--- src/rtl/regfile_wb.sv ---
// Write-side front end of the 32x32 register file: merges ALU results and buffered load
// responses onto the single write port and tracks outstanding loads in a pending scoreboard.
module regfile_wb #(
  parameter int unsigned DEPTH = 2
) (
  input  logic        clk,
  input  logic        reset,
  input  logic        alu_valid,
  input  logic [4:0]  alu_rd,
  input  logic [31:0] alu_data,
  input  logic        ld_valid,
  output logic        ld_ready,
  input  logic [4:0]  ld_rd,
  input  logic [31:0] ld_data,
  input  logic        iss_valid,
  input  logic [4:0]  iss_rd,
  output logic        we,
  output logic [4:0]  wa,
  output logic [31:0] wdata,
  output logic [31:0] pending,
  output logic        sb_err
);

  localparam int unsigned PW = (DEPTH > 1) ? $clog2(DEPTH) : 1;
  localparam int unsigned CW = PW + 1;
  localparam logic [CW-1:0] DepthCnt = CW'(DEPTH);
  localparam logic [PW-1:0] PtrOne   = PW'(1);
  localparam logic [CW-1:0] CntOne   = CW'(1);

  // Load-response FIFO storage; contents need no reset since count gates every read.
  logic [4:0]    rd_mem   [DEPTH];
  logic [31:0]   data_mem [DEPTH];
  logic [PW-1:0] head_q, head_d;
  logic [PW-1:0] tail_q, tail_d;
  logic [CW-1:0] count_q, count_d;

  logic        we_q, we_d;
  logic [4:0]  wa_q, wa_d;
  logic [31:0] wdata_q, wdata_d;
  logic [31:0] pending_q, pending_d;
  logic        sb_err_q, sb_err_d;

  logic        alu_req;
  logic        push;
  logic        pop;
  logic [4:0]  head_rd;
  logic [31:0] head_data;

  assign ld_ready  = reset && (count_q < DepthCnt);
  assign alu_req   = alu_valid && (alu_rd != 5'd0);
  assign push      = ld_valid && ld_ready;
  // ALU owns the port whenever it has a real write; loads only drain in idle slots.
  assign pop       = !alu_req && (count_q != '0);
  assign head_rd   = rd_mem[head_q];
  assign head_data = data_mem[head_q];

  always_comb begin
    head_d  = head_q;
    tail_d  = tail_q;
    count_d = count_q;
    if (push) begin
      tail_d = tail_q + PtrOne;
    end
    if (pop) begin
      head_d = head_q + PtrOne;
    end
    unique case ({push, pop})
      2'b10:   count_d = count_q + CntOne;
      2'b01:   count_d = count_q - CntOne;
      default: count_d = count_q;
    endcase
  end

  always_comb begin
    we_d    = 1'b0;
    wa_d    = wa_q;
    wdata_d = wdata_q;
    if (alu_req) begin
      we_d    = 1'b1;
      wa_d    = alu_rd;
      wdata_d = alu_data;
    end else if (pop && (head_rd != 5'd0)) begin
      we_d    = 1'b1;
      wa_d    = head_rd;
      wdata_d = head_data;
    end
  end

  always_comb begin
    pending_d = pending_q;
    if (pop) begin
      pending_d[head_rd] = 1'b0;
    end
    // A new issue to the register being retired keeps it pending.
    if (iss_valid && (iss_rd != 5'd0)) begin
      pending_d[iss_rd] = 1'b1;
    end
    pending_d[0] = 1'b0;
  end

  always_comb begin
    sb_err_d = sb_err_q;
    if (push && (ld_rd != 5'd0) && !pending_q[ld_rd]) begin
      sb_err_d = 1'b1;
    end
  end

  always_ff @(posedge clk) begin
    if (push) begin
      rd_mem[tail_q]   <= ld_rd;
      data_mem[tail_q] <= ld_data;
    end
  end

  always_ff @(posedge clk or negedge reset) begin
    if (!reset) begin
      head_q    <= '0;
      tail_q    <= '0;
      count_q   <= '0;
      we_q      <= 1'b0;
      wa_q      <= '0;
      wdata_q   <= '0;
      pending_q <= '0;
      sb_err_q  <= 1'b0;
    end else begin
      head_q    <= head_d;
      tail_q    <= tail_d;
      count_q   <= count_d;
      we_q      <= we_d;
      wa_q      <= wa_d;
      wdata_q   <= wdata_d;
      pending_q <= pending_d;
      sb_err_q  <= sb_err_d;
    end
  end

  assign we      = we_q;
  assign wa      = wa_q;
  assign wdata   = wdata_q;
  assign pending = pending_q;
  assign sb_err  = sb_err_q;

endmodule
--- config.mk ---
export PLATFORM = ihp-sg13g2
export DESIGN_NAME = regfile_wb
export DESIGN_NICKNAME = d
export VERILOG_FILES = /design/src/rtl/regfile_wb.sv
export SDC_FILE = /design/constraint.sdc
export NUM_CORES = 1
export LEC_CHECK = 0
export BUFFER_PORTS_ARGS = -buffer_cell sg13g2_buf_4
export CAP_MARGIN = 20
export CORE_MARGIN = 22
export CORE_UTILIZATION = 24
export CTS_CLUSTER_SIZE = 7
export DETAILED_ROUTE_END_ITERATION = 6
export GPL_TIMING_DRIVEN = 1
export HOLD_SLACK_MARGIN = 0.12
export SYNTH_ARGS = -nofsm -noshare
export SYNTH_HDL_FRONTEND = slang
export SYNTH_SLANG_ARGS = --single-unit
--- constraint.sdc ---
create_clock -name clk -period 3.7 [get_ports clk]
set_clock_uncertainty 0.2 [all_clocks]
set_input_delay 0.37 -clock clk [delete_from_list [all_inputs] [get_ports clk]]
set_output_delay 0.37 -clock clk [all_outputs]
set_load 0.03 [all_outputs]
After elaboration in Yosys (flattened, before gate mapping)
Memory sizes are Yosys's and may differ from the RTL's.
Index checks and enable logic that the tools add are counted.
W data, S select, Z words.
{"block": "totals", "ff_bits": 74, "mem_bits_rw": 74, "inputBits": 84, "out_inout_bits": 72, "memories": 2}
{"block": "classes", "add_sub_neg": 4, "order_cmp": 6, "eq_ne": 2, "mux": 17, "bitwise_logic": 3, "reduce_logical": 19}
{"name": "data_mem", "words": 2, "word_bits": 32, "read_ports": 1, "rd_clocked_by_memory_dff": 0, "wr": 1, "line_no": "32", "source": "logic [31:0] data_mem [DEPTH];"}
{"name": "rd_mem", "words": 2, "word_bits": 5, "read_ports": 1, "rd_clocked_by_memory_dff": 0, "wr": 1, "line_no": "31", "source": "logic [4:0] rd_mem [DEPTH];"}
{"op": "$mux W32", "n": 4}
{"op": "$and A32 B32 Y32", "n": 1}
{"op": "$not A32 Y32", "n": 1}
{"op": "$or A32 B32 Y32", "n": 1}
{"op": "$reduce_bool A5 Y1", "n": 4}
{"op": "$lt A5 B6 Y1 const B", "n": 3}
{"op": "$demux W1 S5", "n": 2}
{"op": "$ge A5 B1 Y1 const B", "n": 2}
{"op": "$logic_and A1 B1 Y1", "n": 10}
{"op": "$mux W5", "n": 2}
{"op": "$mux W1", "n": 7}
{"op": "$reduce_bool A2 Y1", "n": 3}
{"op": "$bmux W1 S5", "n": 1}
{"op": "$pmux W2 S2", "n": 1}
{"op": "$add A1 B1 Y1 const B", "n": 2}
{"op": "$add A2 B1 Y2 const B", "n": 1}
{"op": "$eq A2 B1 Y1 const B", "n": 1}
{"op": "$eq A2 B2 Y1 const B", "n": 1}
{"op": "$logic_not A1 Y1", "n": 2}
{"op": "$lt A2 B2 Y1 const B", "n": 1}
{"op": "$sub A2 B1 Y2 const B", "n": 1}

Logic depth before layout (Yosys ltp)
Gate-level depths: netlist of run 1.
An unclocked memory read counts as a cell.
{"block": "logic_depth", "ltp_word": 10, "mapped_depth": 8, "mapped_depth_nobuf": 5}

Worst setup path before layout of run 1
Ideal clock, no wire load.
{"block": "synth_path", "kind": "in2reg", "from": "input port reset", "to": "memory data_mem[1][10]", "setup_time_ps": 122, "arrival_ps": 1275, "required_ps": 3378, "path_slack_ps": 2103, "cell_stages": 6, "path_cell_list": "nor2b_1 > and2_1 > and2_1 > buf_4 > buf_8 > mux2_1"}
{"block": "synth_via", "elab_chain_cells": 4}
{"item": "from (decl)", "line_no": "7", "source": "input logic reset,"}
{"item": "$logic_and A1 B1 Y1", "line_no": "49", "source": "assign ld_ready = reset && (count_q < DepthCnt);"}
{"item": "$logic_and A1 B1 Y1", "line_no": "51", "source": "assign push = ld_valid && ld_ready;"}
{"item": "$mux W1", "line_no": "109", "source": "if (push) begin"}
{"item": "$mux W1 (not written as such)", "line_no": "111", "source": "data_mem[tail_q] <= ld_data;"}
{"item": "to (decl)", "line_no": "32"}
Every way passes these cells.

Worst setup path in the final report of run 1
{"block": "layout_path", "from": "input port reset", "to": "memory data_mem[1][26]"}
Same word-level chain as after synthesis.

==> results of run 1 <==
registers in the layout, indices dropped and copies added, names as in the netlist:
signal    flops
data_mem     64
wdata        32
pending      31
rd_mem       10
wa            5
count_q       2
head_q        1
sb_err        1
tail_q        1
we            1
repair_timing:
action                                 in CTS  in global routing
endpoints found under the hold margin     140                  0
hold buffers                              114                  0
setup endpoints to repair                   0                  0
area by class of cell:
cell class / count / area [µm²] / area share (%)
Sequential cell: 148 / 7250 / 38.6
Multi-Input combinational cell: 398 / 4900 / 26.1
Inverter: 8 / 43.5 / 0.232
Clock buffer: 49 / 1500 / 8.01
Timing Repair Buffer: 320 / 4470 / 23.8
Clock inverter: 12 / 65.3 / 0.348
Tie cell: 75 / 544 / 2.90
critical path, cell delays in order:
cell	delay [ns]
dlygate4sd3_1	0.35
buf_4	0.12
nor2b_1	0.14
and2_1	0.17
and2_1	0.23
buf_1	0.29
buf_1	0.30
mux2_1	0.22
dlygate4sd3_1	0.38
power by group through the flow:
stage | combinational (mW) | clock [mW] | sequential [mW]
global route | 2.63 | 1.98 | 3.65
detailed placement | 2.17 | 0 | 3.61
floorplan | 1.16 | 0 | 3.81
global placement | 2.15 | 0 | 3.60
finish | 2.44 | 1.88 | 3.58
CTS | 2.46 | 1.90 | 3.59
synth_stat cells (all sizes together):
master | instances | area share (%)
a21o | 9 | 0.89
a21oi | 35 | 2.6
a221oi | 1 | 0.11
a22oi | 1 | 0.085
and2 | 4 | 0.28
buf | 47 | 4.7
dfrbpq | 148 | 57
inv | 8 | 0.34
mux2 | 119 | 17
mux4 | 6 | 1.8
nand2 | 42 | 2.4
nand2b | 5 | 0.35
nand3 | 9 | 0.64
nand3b | 1 | 0.099
nand4 | 6 | 0.51
nor2 | 7 | 0.40
nor2b | 41 | 2.9
nor3 | 5 | 0.41
nor4 | 4 | 0.43
o21ai | 96 | 6.8
or2 | 2 | 0.14
or3 | 1 | 0.099
tiehi | 1 | 0.057
tielo | 1 | 0.057
xnor2 | 2 | 0.23
xor2 | 2 | 0.23
through the flow:
step / utilization (%) / cells / worst slack, ns
after detailed placement: 29.3 / 835 / 1.50
after CTS: 35.9 / 1010 / 1.20
final: 35.9 / 1010 / 1.19
after global placement: 29.3 / 835 / 1.58
after floorplan: - / 676 / 2.10
after global routing: 35.9 / 1010 / 1.10
cells by family after synthesis:
group | Yosys count
other cells | 2
xor+xnor | 4
simple gates | 127
buf+inv | 55
compound gates | 142
mux | 125
flops | 148
metal layers:
layer   track usage (%)  vias up  share of wire (%)  wire (µm)
Metal3             8.70       83                 44      13600
Metal5                0        -                  0          0
Metal1                -     2976                  -          -
Metal4           0.0908        0                2.0        611
Metal2             13.2     2549                 54      16400
layout by cell type, fill, tap and decap left out:
| cell type | n |
|---|---|
| buf_1 | 52 |
| xnor2_1 | 2 |
| nor2_1 | 7 |
| o21ai_1 | 96 |
| nand2b_1 | 5 |
| nor3_2 | 1 |
| or2_1 | 2 |
| buf_4 | 154 |
| nor4_1 | 3 |
| a21oi_2 | 3 |
| nor3_1 | 4 |
| nand3_1 | 9 |
| a22oi_1 | 1 |
| dlygate4sd3_1 | 114 |
| buf_8 | 33 |
| tiehi | 74 |
| buf_16 | 16 |
| nand3b_1 | 1 |
| a221oi_1 | 1 |
| mux2_1 | 117 |
| xor2_1 | 2 |
| and2_1 | 4 |
| mux4_1 | 6 |
| a21o_1 | 9 |
| inv_1 | 20 |
| nand4_1 | 6 |
| tielo | 1 |
| mux2_2 | 2 |
| or3_1 | 1 |
| a21oi_1 | 32 |
| nand2_1 | 42 |
| nor2b_1 | 41 |
| nor4_2 | 1 |
| dfrbpq_1 | 148 |
path summary, 6_finish.rpt:
kind	startpoint	to	cells after the start
max	reset	data_mem[1][26]	9
min	data_mem[1][15]	data_mem[1][15]	1
max reg2reg	count_q[1]	data_mem[1][26]	7
min reg2reg	data_mem[1][15]	data_mem[1][15]	1
max in group asynchronous	reset	wdata[15]	5
min in group asynchronous	reset	pending[5]	2
==> results.ini, run 1 <==
[drt]
drt_iter0_markers = 273
viasPerCell = 5.55
drc = 0
wire_per_inst_um = 30.4
vias = 5608
postRouteAntennaNets = 0
routed_wirelength_mm = 30.7
first_pass_iters = 4

[sta]
hold_viol_final = 0
tns_ns = 0
drv_slew = 0
tightest_slew_ns = 0.604
setup_viol = 0
fin_crit_ns = 2.51
fin_crit_sh_pct = 67.8
whs_ns = 0.116
fanout_violations = 1
fmax_mhz = 399
rsz0062_at_grt = false
max_slew_margin_pct = 75.9

[pwr]
leakagePower_nw = 2270
p_total_mw = 7.90
pwr-share-clk_pct = 23.8
power.density_mw_per_mm2 = 421
p_comb_share_pct = 30.9
internal_power_mw = 5.87
sequentialPowerShare_pct = 45.3
p_sw_mw = 2.03
p_sw_share_pct = 25.7
ir_drop_uv = 5840

[global_route]
overflow = 0
grt_usage_pct = 5.38
grt_antenna_before_repair = 0
grt_pass1_vias = 6163
grt_pass1_wl_mm = 46.1
grt_start_max_net_pins = 17

[min_path]
min_path_type = reg -> reg

[finish]
final_cell_area_mm2 = 0.0188
antennaDiodeCount = 0
area_delta_synth_final_pct = 46.7
nets = 1084
fill_cells = 3210
drive_gt1_share_pct = 20.8

[die]
start_util_pct = 24.5
die_area_mm2 = 0.0756
dieWidth_um = 275
die_h_um = 275
row_count = 60
tapCellCount = 0
pin_count = 156
core-area_mm2 = 0.0524

[logic_synthesis]
yosysUniqueCellTypes = 34
synth_xor_area_share_pct = 0.453
seq_area_frac_synth_pct = 56.6
yosysWarnings = 1
syn_inst = 603
ys_seq_elements = 148
synth_mux_area_share_pct = 18.7
synth_area_mm2 = 0.0128
synth-simple-area-share_pct = 8.64
synth_comb_area_leader = multiplexers
syn-mean-instance-area_um2 = 21.2
synth_compound_area_share_pct = 10.5

[place]
place_area_mm2 = 0.0154
dp_hpwl_mm = 22.9
portBuffers = 154
gp_congestion = 0.537

[cts]
cts-htree-levels = 5
path_clk_slew_ns = 0.03
post_cts_resized = 0
cts_setup_buffers = 0
cts-root-buf = buf_8
cts_inserted_buffers = 49
insertion_delay_ns = 0.38
cts.sinks = 148
cts_tree = built
clock_tree.buffer_depth = 3

[worst_setup_path]
worstPathRequired_ns = 3.75
startpoint_type = primary input
path_max_fanout = 8
worstSetupPathType = in -> reg
crit_arrival_ns = 2.56
reg2reg_slack_ns = 1.49
cp-end-kind = flip-flop

[run]
cap_viol_max_count = 0

[outcome]
violations = fanout limit
status = complete, but fails checks

No activity file was read; power rests on OpenSTA's default activity.
==> run 2: changes to the inputs <==
- clock period: 3.7 -> 2.1 ns (I/O delays scaled with it)
==> results.ini, run 2 (same netlist as run 1, synthesis figures left out) <==
[sta]
tns_ns = 0  ; unchanged
drv_slew = 0  ; unchanged
fanout_violations = 1  ; unchanged
whs_ns = 0.114  ; -0.00154 ns
setup_viol = 0  ; unchanged
hold_viol_final = 0  ; unchanged
rsz0062_at_grt = false
fmax_mhz = 501
tightest_slew_ns = 0.322  ; -0.282 ns
fin_crit_ns = 2.00
max_slew_margin_pct = 87.2  ; +11 points
fin_crit_sh_pct = 95.1

[drt]
postRouteAntennaNets = 0  ; unchanged
first_pass_iters = 4  ; unchanged
vias = 5624  ; +0.29%
wire_per_inst_um = 30.1  ; -0.75%
viasPerCell = 5.53  ; -0.40%
routed_wirelength_mm = 30.7  ; about the same
drc = 0  ; unchanged
drt_iter0_markers = 225  ; -18%

[pwr]
p_sw_share_pct = 25.7  ; +0.050 points
internal_power_mw = 10.3  ; +75%
p_comb_share_pct = 30.6  ; -0.3 points
p_sw_mw = 3.56  ; +76%
leakagePower_nw = 2270  ; -0.30%
power.density_mw_per_mm2 = 733  ; +74%
sequentialPowerShare_pct = 45.7  ; +0.4 points
ir_drop_uv = 11900  ; +100%
pwr-share-clk_pct = 23.7  ; about the same

[place]
gp_congestion = 0.536  ; -0.26%
dp_hpwl_mm = 23.5  ; +2.7%
place_area_mm2 = 0.0155  ; +0.93%
portBuffers = 154  ; unchanged
dp.cells = 845  ; +1.2%

[finish]
fill_cells = 3225  ; +0.47%
seqCellArea_mm2 = 0.00725  ; unchanged
nets = 1091  ; +0.65%
drive_gt1_share_pct = 21.5  ; +0.74 points
mostFrequentLayoutCell = buf_4
top_register = data_mem
area_delta_synth_final_pct = 47.4
stdcell_count = 1017  ; +0.69%
final_cell_area_mm2 = 0.0189  ; +0.50%
multi_input_area_mm2 = 0.00490  ; unchanged
final_util_pct = 36.0  ; +0.18 points
largest_reg_flops = 64  ; unchanged
antennaDiodeCount = 0  ; unchanged
final_cell_mix = buf_4 (156), dfrbpq_1 (148), mux2_1 (117)

[die]
start_util_pct = 24.5  ; unchanged
core-area_mm2 = 0.0524  ; unchanged
tapCellCount = 0  ; unchanged
row_count = 60  ; unchanged
die_area_mm2 = 0.0756  ; unchanged
pin_count = 156  ; unchanged
dieWidth_um = 275  ; unchanged
die_h_um = 275  ; unchanged

[global_route]
grt_start_max_net_pins = 17  ; unchanged
grt_antenna_before_repair = 0  ; unchanged
overflow = 0  ; unchanged
grt_pass1_wl_mm = 45.3  ; -1.7%
grt_usage_pct = 5.36  ; -0.020 points
grt_pass1_vias = 6060  ; -1.7%

[worst_setup_path]
worstPathRequired_ns = 2.15  ; -1.60 ns
path_max_fanout = 7  ; -1
crit_arrival_ns = 2.05  ; -0.51 ns
worstSetupPathType = in -> reg
startpoint_type = primary input
cp-end-kind = flip-flop

[cts]
cts-htree-levels = 5  ; unchanged
clock_tree.buffer_depth = 3  ; unchanged
cts_tree = built
cts-root-buf = buf_8
cts_inserted_buffers = 49  ; unchanged
path_clk_slew_ns = 0.02  ; about the same
cts.sinks = 148  ; unchanged
insertion_delay_ns = 0.37  ; about the same

[run]
cap_viol_max_count = 0  ; unchanged

[outcome]
status = complete, but fails checks
violations = fanout limit

[min_path]
min_path_type = reg -> reg

## run 2: what timing repair did
| action | in CTS | in global routing |
|---|---|---|
| hold endpoints to repair | 150 | 0 |
| hold buffers | 111 | 0 |
| setup buffers | 0 | 0 |
| gates resized for setup | 0 | 0 |
## run 2: final cells by class
type	count	share of cell area, %
Tie cell	75	2.88
Inverter	8	0.231
Clock inverter	12	0.346
Sequential cell	148	38.4
Timing Repair Buffer	327	24.2
Clock buffer	49	7.97
Multi-Input combinational cell	398	26.0
## run 2: worst max-delay path, cell delays in order
cell           delay [ns]
dlygate4sd3_1        0.35
buf_4                0.09
nor2b_1              0.12
and2_1               0.17
and2_1               0.25
buf_2                0.21
buf_8                0.12
mux2_1               0.15
dlygate4sd3_1        0.38
## run 2: stage by stage
step	setup slack, ns	power [mW]
after floorplan	0.663	8.76
after global placement	0.402	10.2
after detailed placement	0.364	10.3
after CTS	0.108	13.9
after global routing	0.0263	14.5
final	0.102	13.8
## run 2: routing by layer
metal	GRT usage [%]	vias up	wire length, µm
Metal1	-	2994	-
Metal2	13.2	2566	16700
Metal3	8.69	62	13600
Metal4	0	2	360
Metal5	0	-	4
## run 2: power by group through the flow
stage          clock [mW]  sequential (mW)  combinational, mW
4_1_cts              3.33             6.35               4.27
5_1_grt              3.46             6.45               4.56
3_5_place_dp            0             6.37               3.90
6_report             3.29             6.32               4.23
2_1_floorplan           0             6.72               2.04
3_3_place_gp            0             6.36               3.86
## run 2: path summary, 6_finish.rpt
| kind | startpoint | end | slack (ns) | cells after the start |
|---|---|---|---|---|
| min in group asynchronous | reset | pending[12] | 0.41 | 3 |
| max in group asynchronous | reset | wdata[19] | 0.49 | 6 |
| worst min register to register | pending[16] | pending[16] | 0.11 | 2 |
| worst max-delay path | reset | data_mem[1][10] | 0.10 | 9 |
| worst max register to register | count_q[1] | data_mem[0][31] | 0.16 | 6 |
| worst min-delay path | pending[16] | pending[16] | 0.11 | 2 |
==> run 3: changes to the inputs <==
- ABC_CLOCK_PERIOD_IN_PS: unset -> 2100
- PLACE_DENSITY_LB_ADDON: unset -> 0.08
==> results.ini, run 3 (same netlist as run 1, synthesis figures left out) <==
[outcome]
status = complete, but fails checks
violations = fanout limit

[worst_setup_path]
reg2reg_slack_ns = 0.17  ; about the same
worstSetupPathType = in -> reg
cp-end-kind = flip-flop
slowest_stage = dlygate4sd3_1
worstReg2RegEnd = pending[15]
crit_chain = dlygate4sd3_1, buf_4, nor4_2, a21o_2, nand4_1, buf_1, o21ai_1, o21ai_1, dlygate4sd3_1
crit_cells = 9  ; unchanged
reg2reg_from = head_q
startpoint_type = primary input
path_max_fanout = 8  ; +1
critPathBufInv = 4  ; -1
r2r_cells = 8  ; +2
crit_arrival_ns = 2.03  ; -0.02 ns
crit_family = buffers and inverters
worstPathRequired_ns = 2.15  ; about the same
cp_slowest_stage_delay_ns = 0.40  ; +0.02 ns

[global_route]
grt_pass1_vias = 6384  ; +5.3%
grt_pass1_wl_mm = 48.0  ; +5.9%
overflow = 0  ; unchanged
grt_start_max_net_pins = 17  ; unchanged
grt_usage_pct = 5.63  ; +0.27 points
grt_antenna_before_repair = 0  ; unchanged

[die]
row_count = 60  ; unchanged
pin_count = 156  ; unchanged
dieWidth_um = 275  ; unchanged
start_util_pct = 24.5  ; unchanged
core-area_mm2 = 0.0524  ; unchanged
tapCellCount = 0  ; unchanged
die_area_mm2 = 0.0756  ; unchanged
die_h_um = 275  ; unchanged

[drt]
postRouteAntennaNets = 0  ; unchanged
wire_per_inst_um = 31.4  ; +4.1%
wl_metal2_mm = 16.6  ; -0.75%
routed_wirelength_mm = 32.0  ; +4.2%
drc = 0  ; unchanged
drt_iter0_markers = 208  ; -7.6%
first_pass_iters = 4  ; unchanged
vias = 5604  ; -0.36%
viasPerCell = 5.50  ; -0.45%
metal3_wirelength_mm = 15.1  ; +11%
metal4_length_um = 318  ; -12%

[place]
pre_cts_ws_ns = 0.304  ; -0.0606 ns
portBuffers = 154  ; unchanged
gp_congestion = 0.548  ; +2.3%
dp_hpwl_mm = 24.7  ; +5.0%
dp.cells = 848  ; +0.36%
place_area_mm2 = 0.0155  ; about the same

[cts]
cts-root-buf = buf_8
cts_setup_buffers = 0  ; unchanged
cts.sinks = 148  ; unchanged
clock_tree.buffer_depth = 3  ; unchanged
cts_inserted_buffers = 49  ; unchanged
insertion_delay_ns = 0.37  ; about the same
path_clk_slew_ns = 0.03  ; about the same
cts-htree-levels = 5  ; unchanged
cts_tree = built

[sta]
drv_slew = 0  ; unchanged
setup_viol = 0  ; unchanged
fanout_violations = 1  ; unchanged
rsz0062_at_grt = false
hold_viol_final = 0  ; unchanged
tns_ns = 0  ; unchanged
setup_slack_ns = 0.120  ; +0.0176 ns
fin_crit_ns = 1.98  ; -0.0176 ns
tightest_slew_ns = 0.323  ; +0.000821 ns
fmax_mhz = 505  ; +0.89%
max_slew_margin_pct = 87.1  ; about the same
fin_crit_sh_pct = 94.3  ; -0.84 points

[pwr]
sequentialPowerShare_pct = 45.6  ; about the same
pwr-share-clk_pct = 24.0  ; +0.3 points
internal_power_mw = 10.2  ; -0.30%
power.density_mw_per_mm2 = 733  ; about the same
p_comb_share_pct = 30.4  ; -0.2 points
p_sw_share_pct = 25.9  ; +0.17 points
p_sw_mw = 3.58  ; +0.58%
leakagePower_nw = 2250  ; -0.66%
ir_drop_uv = 13800  ; +15%

[finish]
fill_cells = 3302  ; +2.4%
area_delta_synth_final_pct = 47.3  ; about the same
mostFrequentLayoutCell = buf_4
final_cell_mix = buf_4 (155), dfrbpq_1 (148), mux2_1 (117)
top_register = data_mem
antennaDiodeCount = 0  ; unchanged
final_cell_area_mm2 = 0.0189  ; about the same
drive_gt1_share_pct = 22.2  ; +0.67 points
nets = 1092  ; +0.092%
stdcell_count = 1018  ; +0.098%
largest_reg_flops = 64  ; unchanged

[min_path]
min_path_type = reg -> reg
min_from = data_mem[0][5]
whs_path_depth = 1  ; -1
min_to = data_mem[0][5]

[run]
cap_viol_max_count = 0  ; unchanged

## run 3: cell types whose count changed in the layout (fill, tap and decap cells not counted), sizes merged
| cell | change |
|---|---|
| buf | +3 |
| dlygate4sd3 | -2 |
## run 3: layer usage
layer   up-vias  share of wire (%)  GRT usage (%)
Metal1     2993                  -              -
Metal2     2560                 52           13.3
Metal3       51                 47           9.56
Metal4        0                1.0         0.0454
Metal5        -                  0              0
## run 3: worst max path at each step
stage,startpoint,slack (ns),endpoint
6_report,alu_rd[2],0.12,pending[15]
2_1_floorplan,reset,0.66,data_mem[1][10]
3_3_place_gp,ld_valid,0.25,data_mem[0][4]
5_1_grt,head_q,0.01,pending[15]
4_1_cts,reset,0.03,data_mem[0][29]
3_5_place_dp,ld_valid,0.30,data_mem[0][2]
## run 3: power by group through the flow
stage | clock (mW) | combinational (mW) | sequential (mW)
2_1_floorplan | 0 | 2.04 | 6.72
3_3_place_gp | 0 | 3.93 | 6.34
3_5_place_dp | 0 | 3.95 | 6.36
4_1_cts | 3.38 | 4.29 | 6.33
5_1_grt | 3.52 | 4.58 | 6.43
6_report | 3.32 | 4.20 | 6.30
## run 3: final cells by class
class | instances | area, µm² | share of cell area, %
clock buffer | 49 | 1500 | 7.98
clock inverter | 12 | 65.3 | 0.346
inverter | 8 | 43.5 | 0.231
multi-input combinational | 398 | 4900 | 26.0
sequential | 148 | 7250 | 38.4
tie | 75 | 544 | 2.89
timing repair buffer | 328 | 4550 | 24.1
## run 3: repair_timing
item	in CTS	in global routing
hold buffers	109	0
endpoints found under the hold margin	152	0
setup endpoints to repair	0	5
gates resized for setup	0	2
## run 3: metrics by stage
step | total power [mW] | hold WS, ns | util, %
2_1_floorplan | 8.76 | 0.0703 | -
3_3_place_gp | 10.3 | 0.0832 | 29.6
3_5_place_dp | 10.3 | 0.0841 | 29.6
4_1_cts | 14.0 | 0.120 | 36.0
5_1_grt | 14.5 | 0.126 | 36.0
6_report | 13.8 | 0.115 | 36.0
